**src/rtl/instr_mem_loader_if.sv**
```systemverilog
// Byte-stream and instruction-memory write bus for the instruction loader.
// slave: the loader (consumes bytes, drives the write strobe).
// master: the debug unit / memory side.
interface instr_mem_loader_if #(
  parameter int NB_DATA = 32,
  parameter int NB_BYTE = 8
) ();
  logic               i_byte_valid;
  logic [NB_BYTE-1:0] i_byte;
  logic               o_byte_ready;
  logic               o_we;
  logic [NB_DATA-1:0] o_instr_data;

  modport slave  (input  i_byte_valid, i_byte,
                  output o_byte_ready, o_we, o_instr_data);
  modport master (output i_byte_valid, i_byte,
                  input  o_byte_ready, o_we, o_instr_data);
endinterface

```
**src/rtl/instr_mem_loader.sv**
```systemverilog
// Instruction memory loader: assembles big-endian words from a byte stream
// and writes them into instruction memory until HALT_WORD or memory full.
module instr_mem_loader #(
  parameter int                 NB_DATA   = 32,
  parameter int                 NB_BYTE   = 8,
  parameter int                 MEM_DEPTH = 64,
  parameter logic [NB_DATA-1:0] HALT_WORD = '1,
  localparam int                NB_CNT    = $clog2(MEM_DEPTH + 1)
) (
  input  logic                 clk,
  input  logic                 i_rst,
  input  logic                 i_start,
  input  logic                 i_abort,
  instr_mem_loader_if.slave    bus,
  output logic [NB_CNT-1:0]    o_word_count,
  output logic                 o_busy,
  output logic                 o_done,
  output logic                 o_overflow
);
  localparam int BPW   = NB_DATA / NB_BYTE;
  localparam int NB_BC = $clog2(BPW);
  localparam int NB_SH = NB_DATA - NB_BYTE;
  localparam logic [NB_BC-1:0]  LAST_BC = NB_BC'(BPW - 1);
  localparam logic [NB_CNT-1:0] FULL    = NB_CNT'(MEM_DEPTH);

  typedef enum logic [1:0] {ST_IDLE, ST_LOAD, ST_WRITE, ST_DONE} state_t;

  state_t             state_q;
  logic [NB_BC-1:0]   bcnt_q;
  logic [NB_SH-1:0]   shreg_q;
  logic [NB_DATA-1:0] data_q;
  logic [NB_CNT-1:0]  cnt_q;
  logic               we_q, ready_q, busy_q, done_q, ovf_q;

  logic [NB_DATA-1:0] word_d;
  logic [NB_CNT-1:0]  cnt_d;

  // Word as it would look with the current byte shifted in; count after a write
  assign word_d = {shreg_q, bus.i_byte};
  assign cnt_d  = cnt_q + NB_CNT'(1);

  // Abort must kill the strobe and the handshake in the very cycle it is seen
  assign bus.o_we         = we_q & ~i_abort;
  assign bus.o_byte_ready = ready_q & ~i_abort;
  assign bus.o_instr_data = data_q;
  assign o_word_count     = cnt_q;
  assign o_busy           = busy_q;
  assign o_done           = done_q;
  assign o_overflow       = ovf_q;

  // Session FSM with registered outputs
  always_ff @(posedge clk) begin
    if (i_rst) begin
      state_q <= ST_IDLE;
      bcnt_q  <= '0;
      shreg_q <= '0;
      data_q  <= '0;
      cnt_q   <= '0;
      we_q    <= 1'b0;
      ready_q <= 1'b0;
      busy_q  <= 1'b0;
      done_q  <= 1'b0;
      ovf_q   <= 1'b0;
    end else begin
      case (state_q)
        // IDLE and DONE behave alike: only i_start matters, abort is ignored
        ST_IDLE, ST_DONE: begin
          if (i_start) begin
            state_q <= ST_LOAD;
            cnt_q   <= '0;
            done_q  <= 1'b0;
            ovf_q   <= 1'b0;
            bcnt_q  <= '0;
            ready_q <= 1'b1;
            busy_q  <= 1'b1;
          end
        end
        ST_LOAD: begin
          if (i_abort) begin
            state_q <= ST_IDLE;
            bcnt_q  <= '0;
            ready_q <= 1'b0;
            busy_q  <= 1'b0;
          end else if (bus.i_byte_valid) begin
            shreg_q <= word_d[NB_SH-1:0];
            if (bcnt_q == LAST_BC) begin
              state_q <= ST_WRITE;
              data_q  <= word_d;
              we_q    <= 1'b1;
              ready_q <= 1'b0;
              bcnt_q  <= '0;
            end else begin
              bcnt_q  <= bcnt_q + NB_BC'(1);
            end
          end
        end
        // The strobe is out this cycle; the count commits at its end unless aborted
        ST_WRITE: begin
          we_q <= 1'b0;
          if (i_abort) begin
            state_q <= ST_IDLE;
            busy_q  <= 1'b0;
          end else begin
            cnt_q <= cnt_d;
            if (data_q == HALT_WORD) begin
              state_q <= ST_DONE;
              done_q  <= 1'b1;
              busy_q  <= 1'b0;
            end else if (cnt_d == FULL) begin
              state_q <= ST_DONE;
              ovf_q   <= 1'b1;
              busy_q  <= 1'b0;
            end else begin
              state_q <= ST_LOAD;
              ready_q <= 1'b1;
            end
          end
        end
        default: state_q <= ST_IDLE;
      endcase
    end
  end
endmodule

```
**src/flat_wrapper.sv**
```systemverilog
// flat-port wrapper written by rule: the top's interface ports become plain ports
module instr_mem_loader_flat 
#(
  parameter int                 NB_DATA   = 32,
  parameter int                 NB_BYTE   = 8,
  parameter int                 MEM_DEPTH = 64,
  parameter logic [NB_DATA-1:0] HALT_WORD = '1,
  localparam int                NB_CNT    = $clog2(MEM_DEPTH + 1)
)
  (clk, i_rst, i_start, i_abort, o_word_count, o_busy, o_done, o_overflow, bus_i_byte_valid, bus_i_byte, bus_o_byte_ready, bus_o_we, bus_o_instr_data);
  instr_mem_loader_if #(.NB_DATA(NB_DATA), .NB_BYTE(NB_BYTE)) bus_i ();
  input  logic clk;
  input  logic i_rst;
  input  logic i_start;
  input  logic i_abort;
  output logic [NB_CNT-1:0] o_word_count;
  output logic o_busy;
  output logic o_done;
  output logic o_overflow;
  input wire logic [$bits(bus_i.i_byte_valid)-1:0] bus_i_byte_valid;
  input wire logic [$bits(bus_i.i_byte)-1:0] bus_i_byte;
  output wire logic [$bits(bus_i.o_byte_ready)-1:0] bus_o_byte_ready;
  output wire logic [$bits(bus_i.o_we)-1:0] bus_o_we;
  output wire logic [$bits(bus_i.o_instr_data)-1:0] bus_o_instr_data;
  assign bus_i.i_byte_valid = bus_i_byte_valid;
  assign bus_i.i_byte = bus_i_byte;
  assign bus_o_byte_ready = bus_i.o_byte_ready;
  assign bus_o_we = bus_i.o_we;
  assign bus_o_instr_data = bus_i.o_instr_data;
  instr_mem_loader #(.NB_DATA(NB_DATA), .NB_BYTE(NB_BYTE), .MEM_DEPTH(MEM_DEPTH), .HALT_WORD(HALT_WORD)) u_core (.clk(clk), .i_rst(i_rst), .i_start(i_start), .i_abort(i_abort), .bus(bus_i), .o_word_count(o_word_count), .o_busy(o_busy), .o_done(o_done), .o_overflow(o_overflow));
endmodule
```
**config.mk**
```make
export PLATFORM = asap7
export DESIGN_NAME = instr_mem_loader_flat
export DESIGN_NICKNAME = d
export VERILOG_FILES = /design/src/rtl/instr_mem_loader_if.sv /design/src/rtl/instr_mem_loader.sv /design/src/flat_wrapper.sv
export SDC_FILE = /design/constraint.sdc
export NUM_CORES = 1
export LEC_CHECK = 0
export BUFFER_PORTS_ARGS = -buffer_cell BUFx2_ASAP7_75t_R
export CORE_MARGIN = 2
export CORE_UTILIZATION = 58
export CORNER = WC
export CTS_CLUSTER_SIZE = 20
export DETAILED_ROUTE_END_ITERATION = 7
export MAX_ROUTING_LAYER = M5
export PLACE_DENSITY = 0.85
export SLEW_MARGIN = 0
export SYNTH_ARGS = -nofsm -noshare
export SYNTH_HDL_FRONTEND = slang
export SYNTH_SLANG_ARGS = --single-unit
```
**constraint.sdc**
```tcl
# times in ps, capacitances in fF
create_clock -name clk -period 560 [get_ports clk]
set_clock_uncertainty 15 [all_clocks]
set_input_delay 28 -clock clk [delete_from_list [all_inputs] [get_ports clk]]
set_output_delay 28 -clock clk [all_outputs]
set_load 10 [all_outputs]
```
## Yosys cells after proc, flatten, opt, wreduce, memory -nomap -nowiden

Index checks and enable logic that the tools add are counted.

- Register bits after elaboration: 72
- Input port bits: 13
- Output and inout port bits: 44

- $add $sub $neg: 2
- Eq/ne operators: 19
- Muxes and demuxes: 41
- Bitwise operators: 3
- Reduce and logical (&&, ||, !) cells: 15

Operators by type and width:

| cell | count |
|---|---|
| 32-bit == test (second input constant) | 1 |
| 2-bit two-way mux | 11 |
| 1-bit two-way mux | 20 |
| 3-bit AND reduction | 5 |
| 7-bit two-way mux | 2 |
| 2-bit inequality test (second input constant) | 7 |
| 7-bit case mux with 2 select lines | 1 |
| 4-bit AND reduction | 3 |
| 7-bit by 1-bit adder with 7-bit output (second input constant) | 1 |
| 7-bit == test (second input constant) | 1 |
| 2-bit == test (second input constant) | 3 |
| 2-bit by 1-bit inequality test with 1-bit output (second input constant) | 3 |
| 1-bit case mux with 2 select lines | 3 |
| 1-bit case mux with 3 select lines | 2 |
| 2-bit case mux with 3 select lines | 1 |
| 6-bit AND reduction | 1 |
| 2-bit nonzero test | 3 |
| 5-bit AND reduction | 1 |
| 4-bit by 2-bit inequality test with 1-bit output (second input constant) | 1 |
| 2-bit case mux with 2 select lines | 1 |
| 3-bit by 2-bit inequality test with 1-bit output (second input constant) | 1 |
| 3-bit inequality test (second input constant) | 1 |
| 2-bit by 1-bit adder with 2-bit output (second input constant) | 1 |
| 1-bit AND | 2 |
| other kinds (4) | 4 |

## Longest topological paths before layout

Gate-level depths: netlist of run 1.

- Word-level depth: 6
- Depth in mapped cells: 9
- Depth with buffers taken out: 5

## Worst setup path before layout of run 1

Ideal clock, no wire load.

- Path kind: reg2reg
- From: reg u_core.state_q[1]
- To: reg u_core.ready_q
- Setup time: 7.9 ps
- Arrival time: 421.0 ps
- Required time: 537.1 ps
- Path slack: 116.1 ps
- Stages on the path, launching flop included: 10
- Cell sequence: DFFHQNx1 BUFx12f INVx8 OR3x1 BUFx6f OA211x2 BUFx6f OA211x2 OA211x2 BUFx6f

- Cells in the longest elaborated chain, start to end: 4
- Elaborated cells between the ends (all ways): 13
- Classes of those cells: eq/ne: 9; mux: 1; reduce/logical: 3

RTL lines:

| what | RTL line | source |
|---|---|---|
| from (decl) | instr_mem_loader.sv:28 | `state_t state_q;` |
| from (signal assigned) | instr_mem_loader.sv:54 | `state_q <= ST_IDLE;` |
| from (signal assigned) | instr_mem_loader.sv:69 | `state_q <= ST_LOAD;` |
| from (signal assigned) | instr_mem_loader.sv:80 | `state_q <= ST_IDLE;` |
| 2-bit == test or 2-bit zero test (tied branches) | instr_mem_loader.sv:65 | `case (state_q)` |
| 2-bit OR reduction | instr_mem_loader.sv:65 |  |
| 2-bit inequality test (no line) | -- |  |
| 6-bit AND reduction (no line) | -- |  |
| to (signal assigned) | instr_mem_loader.sv:60 | `ready_q <= 1'b0;` |
| to (signal assigned) | instr_mem_loader.sv:74 | `ready_q <= 1'b1;` |
| to (signal assigned) | instr_mem_loader.sv:82 | `ready_q <= 1'b0;` |
| to (decl) | instr_mem_loader.sv:33 | `logic we_q, ready_q, busy_q, done_q, ovf_q;` |

Several ways; a longest one is shown, not always the timed one.
A chain may end at the register's enable or synchronous reset.

## Final worst setup path of run 1

Ends and elaborated chain as after synthesis.

==> results by group, run 1 <==
STA
  • Final Slew Violations: 0
  • Setup ws final: 97.5 ps
  • Final setup fails: 0
  • Slew @ Worst Pin: 221 ps
  • Final Hold Slack: 10.4 ps
  • Worst relative slew slack: 30.8%
  • TNS Setup: 0 ps
  • Min Tclk post-route: 462 ps
  • Fmax: between 2000 and 2500 MHz
  • Final period util: 82.6%
  • Unrepaired setup endpoints after global routing: no
  • Final Hold Fails: 0

Critical path
  • R2R cell count: 6
  • Critical path class: reg -> reg
  • Critical path peak fanout: 10
  • Worst setup SP type: flop
  • FF-to-FF setup slack: 98 ps
  • Slowest library cell on the worst path: DFFHQNx1
  • Crit. End Element: flop
  • Worst path max stage delay: ~90 ps
  • Most used cell, CP: OA211x2
  • CP cell instances: BUFx2 -> INVx8 -> OR3x1 -> OA211x2 -> OA211x2 -> OA211x2
  • Worst path required time: 646 ps
  • R2r endpoint: u_core.ready_q
  • Reg2reg start: u_core.state_q[1]
  • WP data arrival: 549 ps

Cells and area
  • Area growth from synthesis to layout: 5.14%
  • Share of cells above drive strength 1: 41.7%
  • Nets: 459
  • Final Core Density: 63.3%
  • N_diodes: 0

Route
  • DRC viols: 0
  • Post-DRT Antenna Nets: 0
  • WL M3: 444 µm
  • DR pass1 iterations: 4
  • Vias: 3,544
  • WL per Instance: 1.83 µm
  • M2 wire length: 354 µm
  • Vias per cell: 6.83
  • WL M4: 112 µm
  • Initial DRC Count: 136
  • Drt total wl: 949 µm

Flow run
  • Max Cap Violations: 0

Run status
  • Status: finished clean

Yosys
  • Syn Area/Cell: 0.118 µm²
  • Number of synthesized register bits: between 70 and 80
  • Post-synthesis net count: about 450
  • YS warnings: 1
  • Cell Area, Synth: 51.9 µm²
  • Cells after synthesis: 439
  • Count of different cell masters after synthesis: 27
  • Seq/Total Area, Yosys: 40.4%

Min path
  • Hold Path Origin: bus_i_byte[0]
  • Hold Crit Depth: 4
  • Hold crit path type: in -> reg
  • Worst Hold End: u_core.shreg_q[0]

Placement
  • Gpl congestion: 0.562
  • Place WS: 102 ps
  • PortBufs: 56
  • Hpwl dp: between 600 and 700 µm

Floorplan
  • Core Area: between 80 and 90 µm²
  • Die area: around 180 µm²
  • Die Span X: 13.5 µm
  • Die Span Y: 13.5 µm
  • Std cell rows: 34
  • Initial Util: 60.2%
  • # IOs: 57

CTS
  • Sink Count: 72
  • Clock Latency Late Sink: slightly below 100 ps
  • Bufs on Longest Clock Path: 2
  • Num CTS Buffers: 9
  • TritonCTS clock tree: built
  • CTS root buffer: BUFx2
  • Number of H-tree levels: 3
  • Clk slew on worst S/H paths: 59 ps

Power
  • Pwr dens: roughly 4000 nW/µm²
  • Power after layout: 222 µW
  • Maximum vdd drop: about 1.4 mV
  • Static Leak: 0.733 µW

Global route
  • First-pass GRT wire length: ~1600 µm
  • Remaining global-route overflow: 0
  • GRT Total Usage: 8.45%
  • Vias in the first global route: around 3,300
  • Largest net degree at the start of global routing: 74
-- critical path, delay by kind of cell (launching register included) --
| kind | cells | cell delay (ps) |
|---|---|---|
| simple gates | 1 | 85 |
| buf+inv | 2 | 87 |
| flops | 1 | 90 |
| compound gates | 3 | 188 |
-- flip-flops by register name (all words and copies together), names as in the netlist --
register / count
u_core.o_done: 1
u_core.o_word_count: 7
u_core.ready_q: 1
u_core.shreg_q: 24
u_core.o_busy: 1
u_core.bcnt_q: 2
u_core.we_q: 1
u_core.bus.o_instr_data: 32
u_core.state_q: 2
u_core.o_overflow: 1
-- stage by stage --
stage / cells / area, µm²
finish: 519 / 54.6
global route: 519 / 54.6
CTS: 519 / 54.6
detailed placement: 481 / 51.6
global placement: 481 / 51.6
floorplan: 439 / 51.9
-- power by group --
group / internal [µW] / switching, µW / total [µW]
combinational: 12.0 / 15.7 / 28.2
clock: 25.2 / 42.9 / 68.1
sequential: 124 / 1.86 / 126
total: 161 / 60.4 / 222
-- layer usage --
metal  share of wire [%]  GRT usage, %
M5                   4.0          2.27
M3                    47          12.0
M2                    37          14.4
M6                     0             -
M4                    12          3.16
M7                     0             -
-- area by class of cell --
class                           count  area, µm²
Sequential cell                    72       21.0
Timing Repair Buffer               84       6.21
Clock inverter                      4      0.321
Fill cell                         420       31.7
Inverter                           77       3.50
Clock buffer                       12       1.05
Tap cell                           68       1.98
Multi-Input combinational cell    202       20.5
-- Yosys cell counts --
library cell	n	area share (%)
AND5x1	1	0.22
AND4x1	1	0.20
AND2x2	8	1.3
BUFx12f	1	0.51
INVx8	1	0.28
BUFx3	1	0.17
AOI21x1	5	1.1
AO221x1	1	0.28
DFFHQNx1	72	40
AO21x1	41	6.9
NAND2x1	23	3.9
OR4x1	7	1.4
OA21x2	6	1.2
OR5x1	3	0.67
OR3x1	19	3.2
NAND3x1	1	0.31
XNOR2x2	2	0.62
OA211x2	65	15
OAI21x1	4	0.90
NOR2x1	5	0.84
AOI211x1	1	0.34
BUFx6f	4	1.1
OR2x2	4	0.67
BUFx2	82	12
INVx2	1	0.11
INVx1	75	6.3
AND3x1	5	0.84
-- repair_timing --
action                    4_1_cts  5_1_grt
hold endpoints to repair       22        0
setup buffers                   0        0
resized for setup               0        0
hold buffers                   22        0
-- logic make-up (layout without fill, tap and decap cells) --
logic type / after synthesis / in the layout / synth area share, %
simple gates: 77 / 77 / 13.6
compound gates: 123 / 123 / 25.3
xor+xnor: 2 / 2 / 0.618
buf+inv: 165 / 177 / 20.0
flops: 72 / 72 / 40.4
-- placed cells by master, fill, tap and decap left out, types with 2 or more instances in the layout --
| cell type | n |
|---|---|
| OA211x2 | 65 |
| XNOR2x2 | 2 |
| AO21x1 | 41 |
| AND2x2 | 8 |
| AND3x1 | 5 |
| OR2x2 | 4 |
| BUFx5 | 2 |
| OR5x1 | 3 |
| OA21x2 | 6 |
| OR4x1 | 7 |
| NOR2x1 | 5 |
| INVx2 | 2 |
| INVx3 | 3 |
| NAND2x1 | 23 |
| BUFx2 | 92 |
| OR3x1 | 19 |
| DFFHQNx1 | 72 |
| OAI21x1 | 4 |
| AOI21x1 | 5 |
| INVx1 | 74 |
-- worst max-delay path by stage --
stage,startpoint,endpoint,slack (ps),cells after the start
detailed placement,u_core.state_q[1],u_core.ready_q,102,6
global route,u_core.state_q[1],u_core.ready_q,90,6
global placement,u_core.state_q[1],u_core.ready_q,116,6
floorplan,u_core.state_q[1],u_core.ready_q,116,9
finish,u_core.state_q[1],u_core.ready_q,98,6
CTS,u_core.state_q[1],u_core.ready_q,101,6
No activity file was read; power rests on OpenSTA's default activity.
==> run 2, diff against run 1 <==
CORE_UTILIZATION = 52   (was 58)
PLACE_DENSITY = 0.81   (was 0.85)
clock period = 410 ps   (was 560 ps; I/O delays follow)
==> run 2 against run 1 <==
Die area is 8.0% higher. First-iteration DRC count decreased by 3.7%. Clock power is 38% higher. Clock-buffer cell count down 1. Sequential share of layout area decreased by 2.0 points. Sequential power up 37%. Flip-flop and latch count stayed put. Fmax is 14% higher. Highest routed layer unchanged.
==> results by group, run 2 (synthesis gave the netlist of run 1 again) <==
Floorplan
  • Die area: 196 µm² (+8.0%)
  • # IOs: 57 (unchanged)
  • Core Area: 96.6 µm² (+12%)
  • Die Span Y: 14.0 µm (+3.9%)
  • Die Span X: 14.0 µm (+3.9%)
  • Std cell rows: 36 (+5.9%)
  • Initial Util: 53.7% (-6.4 points)

Power
  • NetSw: 86.1 µW (+42%)
  • Maximum vdd drop: 2.33 mV (+62%)
  • Pwr dens: 5370 nW/µm² (+32%)
  • Cell-internal power: 222 µW (+38%)
  • Static Leak: 0.792 µW (+7.9%)
  • Switching Share: 27.9% (+0.70 points)
  • Seq pwr share: 55.8% (-0.9 points)
  • Comb pwr share: 13.7% (+1.0 points)
  • Clock Power Share: 30.5% (about the same)

STA
  • Worst relative slew slack: 68.1% (+37 points)
  • Final setup fails: 0 (unchanged)
  • Fmax: 2470 MHz (+14%)
  • Unrepaired setup endpoints after global routing: yes
  • Final Hold Fails: 0 (unchanged)
  • Min Tclk post-route: 406 ps (-56.9 ps)
  • Final Slew Violations: 0 (unchanged)
  • Final Hold Slack: 6.62 ps (-3.82 ps)
  • Slew @ Worst Pin: 102 ps (-119 ps)
  • Final period util: 98.9% (+16 points)
  • Setup ws final: 4.40 ps (-93.1 ps)
  • TNS Setup: 0 ps (unchanged)

Route
  • WL M4: 92 µm (-18%)
  • M2 wire length: 394 µm (+11%)
  • DRC viols: 0 (unchanged)
  • Initial DRC Count: 131 (-3.7%)
  • DR pass1 iterations: 4 (unchanged)
  • WL M3: 456 µm (+2.7%)
  • WL per Instance: 1.77 µm (-3.2%)
  • Drt total wl: 981 µm (+3.4%)
  • Vias: 3,712 (+4.7%)
  • Vias per cell: 6.70 (-1.9%)
  • Post-DRT Antenna Nets: 0 (unchanged)

CTS
  • Bufs on Longest Clock Path: 2 (unchanged)
  • Num CTS Buffers: 9 (unchanged)
  • Clock Latency Late Sink: 99 ps (about the same)
  • Sink Count: 72 (unchanged)
  • CTS root buffer: BUFx2
  • Clk slew on worst S/H paths: 61 ps (about the same)
  • Number of H-tree levels: 3 (unchanged)
  • TritonCTS clock tree: built

Global route
  • First-pass GRT wire length: 1560 µm (+0.90%)
  • Vias in the first global route: 3,450 (+3.4%)
  • GRT Total Usage: 7.87% (-0.58 points)
  • Remaining global-route overflow: 0 (unchanged)
  • Largest net degree at the start of global routing: 34 (-54%)

Cells and area
  • Most common cell after layout, fill and taps aside: BUFx2
  • Most frequent cells in the layout: BUFx2 (117), INVx1 (74), DFFHQNx1 (72)
  • Nets: 490 (+6.8%)
  • Max reg flops: 32 (unchanged)
  • N_diodes: 0 (unchanged)
  • Design area: 57.5 µm² (+5.5%)
  • Final Core Density: 59.6% (-3.7 points)
  • Area growth from synthesis to layout: 10.9%
  • Fillers: 526 (+25%)
  • Share of cells above drive strength 1: 45.9% (+4.2 points)

Min path
  • Hold crit path type: in -> reg

Critical path
  • Slowest library cell on the worst path: DFFHQNx1
  • Critical path peak fanout: 5 (-5)
  • WP data arrival: 464 ps (-84 ps)
  • Worst path required time: 469 ps (-178 ps)
  • Crit. End Element: flop
  • CP cell instances: OR4x1 -> OR5x1 -> OR3x1 -> OA211x2 -> AOI211x1
  • Critical path class: reg -> reg
  • Buf+Inv Stages, Crit Path: 0 (-2)
  • CP top delay family: simple AND/OR/NAND/NOR gates
  • Worst setup SP type: flop
  • Worst path max stage delay: 92 ps (+2 ps)

Placement
  • Gpl congestion: 0.621 (+11%)
  • Cell Area, Placed: 53.3 µm² (+3.3%)
  • PortBufs: 56 (unchanged)
  • Place WS: 5.73 ps (-96.4 ps)
  • Hpwl dp: 723 µm (+7.4%)

Flow run
  • Max Cap Violations: 0 (unchanged)

Run status
  • Status: finished clean
-- run 2: power groups by stage --
stage / clock network (µW) / registers, µW / logic, µW
finish: 94.2 / 172 / 42.4
global route: 99.8 / 173 / 44.5
CTS: 94.7 / 172 / 41.5
detailed placement: 0 / 179 / 38.0
global placement: 0 / 179 / 37.4
floorplan: 0 / 179 / 37.7
-- run 2: routing by layer --
| layer | up-vias | track usage, % | part of all wire, % |
|---|---|---|---|
| M7 | - | - | 0 |
| M6 | 0 | - | 0 |
| M2 | 1997 | 13.7 | 40 |
| M1 | 1475 | - | - |
| M4 | 34 | 2.18 | 9.4 |
| M3 | 206 | 11.4 | 46 |
| M5 | 0 | 2.28 | 3.9 |
-- run 2: worst paths after layout --
check        slack [ps]                 to                         from  cells after the start
min reg2reg          62      u_core.o_done                u_core.o_done                      1
max reg2reg           4  u_core.state_q[1]  u_core.bus.o_instr_data[21]                      5
max                   4  u_core.state_q[1]  u_core.bus.o_instr_data[21]                      5
min                   7   u_core.bcnt_q[1]             bus_i_byte_valid                      4
-- run 2: repair_timing --
action | CTS | global route
hold buffers | 28 | 4
endpoints found under the hold margin | 29 | 4
pin swaps | 1 | 4
setup buffers | 0 | 4
gates cloned | 0 | 0
resized for setup | 1 | 1
endpoints found under the setup margin | 1 | 4
-- run 2: layout make-up --
class / instances / area [µm²] / area share [%]
Clock buffer: 11 / 0.933 / 1.62
Clock inverter: 5 / 0.671 / 1.17
Inverter: 77 / 3.50 / 6.08
Multi-Input combinational cell: 202 / 20.6 / 35.8
Sequential cell: 72 / 21.0 / 36.5
Tap cell: 72 / 2.10 / 3.65
Timing Repair Buffer: 115 / 8.76 / 15.2
-- run 2: through the flow --
stage               std cells  total power, µW
detailed placement        502              217
floorplan                 439              217
finish                    554              309
global route              554              317
global placement          502              217
CTS                       546              308
-- run 2: worst reg2reg max path, stage delays in order, from the launching register on --
cell      delay, ps
DFFHQNx1         92
OR4x1            62
OR5x1            60
OR3x1            65
OA211x2          62
AOI211x1         25
==> run 3, diff against run 2 <==
CORE_ASPECT_RATIO = 1.5   (was not set)
==> run 3 against run 2 <==
Power up 4.9%. Sequential share of layout area up 0.63 points. Global-route usage about the same. Final cell count down 0.90%. Worst setup slack better by 4.5 ps. Clock power up 18%. Largest cell class unchanged.
==> results by group, run 3 (synthesis gave the netlist of run 1 again) <==
Cells and area
  • Most frequent cells in the layout: BUFx2 (92), INVx1 (74), DFFHQNx1 (72)
  • Share of cells above drive strength 1: 43.2% (-2.7 points)
  • Finished Layout Cells: 549 (-0.90%)
  • Max reg flops: 32 (unchanged)
  • Nets: 471 (-3.9%)
  • N_diodes: 0 (unchanged)
  • Fillers: 521 (-0.95%)
  • Area growth from synthesis to layout: 8.99%
  • Most common cell after layout, fill and taps aside: BUFx2
  • Design area: 56.6 µm² (-1.7%)

Power
  • Power after layout: 324 µW (+4.9%)
  • Static Leak: 0.769 µW (-2.9%)
  • Pwr dens: 5730 nW/µm² (+6.7%)
  • Maximum vdd drop: 2.47 mV (+5.9%)
  • Clock Power Share: 34.3% (+3.8 points)
  • Switching Share: 24.3% (-3.6 points)
  • Cell-internal power: 245 µW (+10%)
  • NetSw: 78.7 µW (-8.6%)
  • Comb pwr share: 12.3% (-1.4 points)
  • Seq pwr share: 53.4% (-2.4 points)

Floorplan
  • Die area: 197 µm² (+0.85%)
  • Die Span Y: 16.2 µm (+16%)
  • # IOs: 57 (unchanged)
  • Core Area: 96.2 µm² (-0.36%)
  • Initial Util: 53.9% (+0.20 points)
  • Std cell rows: 44 (+22%)
  • Die Span X: 12.2 µm (-13%)

STA
  • Min Tclk post-route: 401 ps (-4.47 ps)
  • Unrepaired setup endpoints after global routing: yes
  • Final setup fails: 0 (unchanged)
  • TNS Setup: 0 ps (unchanged)
  • Final Hold Fails: 0 (unchanged)
  • Final Hold Slack: 4.84 ps (-1.78 ps)
  • Slew @ Worst Pin: 124 ps (+22.4 ps)
  • Fmax: 2490 MHz (+1.1%)
  • Final Slew Violations: 0 (unchanged)
  • Final period util: 97.8% (-1.1 points)
  • Worst relative slew slack: 61.1% (-7.0 points)

CTS
  • Num CTS Buffers: 9 (unchanged)
  • TritonCTS clock tree: built
  • Number of H-tree levels: 3 (unchanged)
  • Post_cts resized: 0 (-1)
  • Sink Count: 72 (unchanged)
  • CTS root buffer: BUFx4
  • Clk slew on worst S/H paths: 33 ps (-28 ps)
  • Clock Latency Late Sink: 90 ps (-10 ps)
  • Bufs on Longest Clock Path: 2 (unchanged)

Placement
  • PortBufs: 56 (unchanged)
  • Cell Area, Placed: 53.3 µm² (+0.11%)
  • # placed instances: 514 (+2.4%)
  • Gpl congestion: 0.609 (-2.0%)
  • Hpwl dp: 716 µm (-1.0%)

Route
  • WL M3: 491 µm (+7.7%)
  • M2 wire length: 344 µm (-13%)
  • Drt total wl: 970 µm (-1.1%)
  • Vias: 3,555 (-4.2%)
  • Vias per cell: 6.48 (-3.4%)
  • WL per Instance: 1.77 µm (-0.22%)
  • WL M4: 94 µm (+2.2%)
  • DRC viols: 0 (unchanged)
  • DR pass1 iterations: 4 (unchanged)
  • Initial DRC Count: 152 (+16%)
  • Post-DRT Antenna Nets: 0 (unchanged)

Critical path
  • Worst setup SP type: flop
  • WP data arrival: 456 ps (-8 ps)
  • Crit. End Element: flop
  • Worst path required time: 465 ps (-4 ps)
  • Critical path class: reg -> reg
  • Critical path peak fanout: 21 (+16)

Global route
  • Vias in the first global route: 3,385 (-1.9%)
  • First-pass GRT wire length: 1560 µm (-0.19%)
  • GRT Total Usage: 7.82% (-0.048 points)
  • Remaining global-route overflow: 0 (unchanged)
  • Largest net degree at the start of global routing: 43 (+26%)

Min path
  • Hold crit path type: in -> reg

Flow run
  • Max Cap Violations: 0 (unchanged)

Run status
  • Status: finished clean
run 3: cell types whose count changed in the layout (fill, tap and decap cells not counted), sizes merged:
cell,before,now
BUF,126,108
INV,81,79
CKINVDC,1,0
run 3: critical path: stages (launching register included):
cell,delay (ps)
DFFHQNx1,100
INVx2,35
AND4x1,76
BUFx3,73
AO21x1,39
OA211x2,38
run 3: through the flow:
| stage | worst slack (ps) | utilization (%) |
|---|---|---|
| after global placement | 18.0 | 55.4 |
| final | 8.87 | 58.8 |
| after CTS | 8.52 | 58.7 |
| after detailed placement | 15.5 | 55.4 |
| after global routing | -1.08 | 58.8 |
| after floorplan | -28.3 | - |
run 3: final timing paths:
check,slack [ps],start,to,cells after the start
worst max-delay path,9,u_core.state_q[0],u_core.bus.o_instr_data[17],5
worst max register to register,9,u_core.state_q[0],u_core.bus.o_instr_data[17],5
worst min register to register,64,u_core.o_done,u_core.o_done,1
worst min-delay path,5,i_start,u_core.o_overflow,3
run 3: routing by layer:
layer / vias up / share of wire (%) / GRT usage (%)
M1: 1435 / - / -
M2: 1881 / 35 / 11.7
M3: 203 / 51 / 12.5
M4: 36 / 9.7 / 2.61
M5: 0 / 4.1 / 2.28
M6: 0 / 0 / -
M7: - / 0 / -
run 3: power groups by stage:
stage | clock network [µW] | logic (µW) | registers [µW]
floorplan | 0 | 37.7 | 179
finish | 111 | 40.0 | 173
global route | 117 | 42.0 | 173
detailed placement | 0 | 37.4 | 179
global placement | 0 | 37.1 | 179
CTS | 112 | 39.9 | 173
run 3: repair_timing:
item,in CTS,in global routing
endpoints found under the hold margin,21,0
setup endpoints to repair,0,5
setup buffers,0,1
hold buffers,20,0
run 3: final cells by class:
class / count / area [µm²] / share of cell area, %
inverter: 77 / 3.50 / 6.19
sequential: 72 / 21.0 / 37.1
tap: 88 / 2.57 / 4.54
timing repair buffer: 96 / 7.25 / 12.8
multi-input combinational: 202 / 20.6 / 36.4
clock buffer: 12 / 1.55 / 2.73
clock inverter: 2 / 0.146 / 0.258
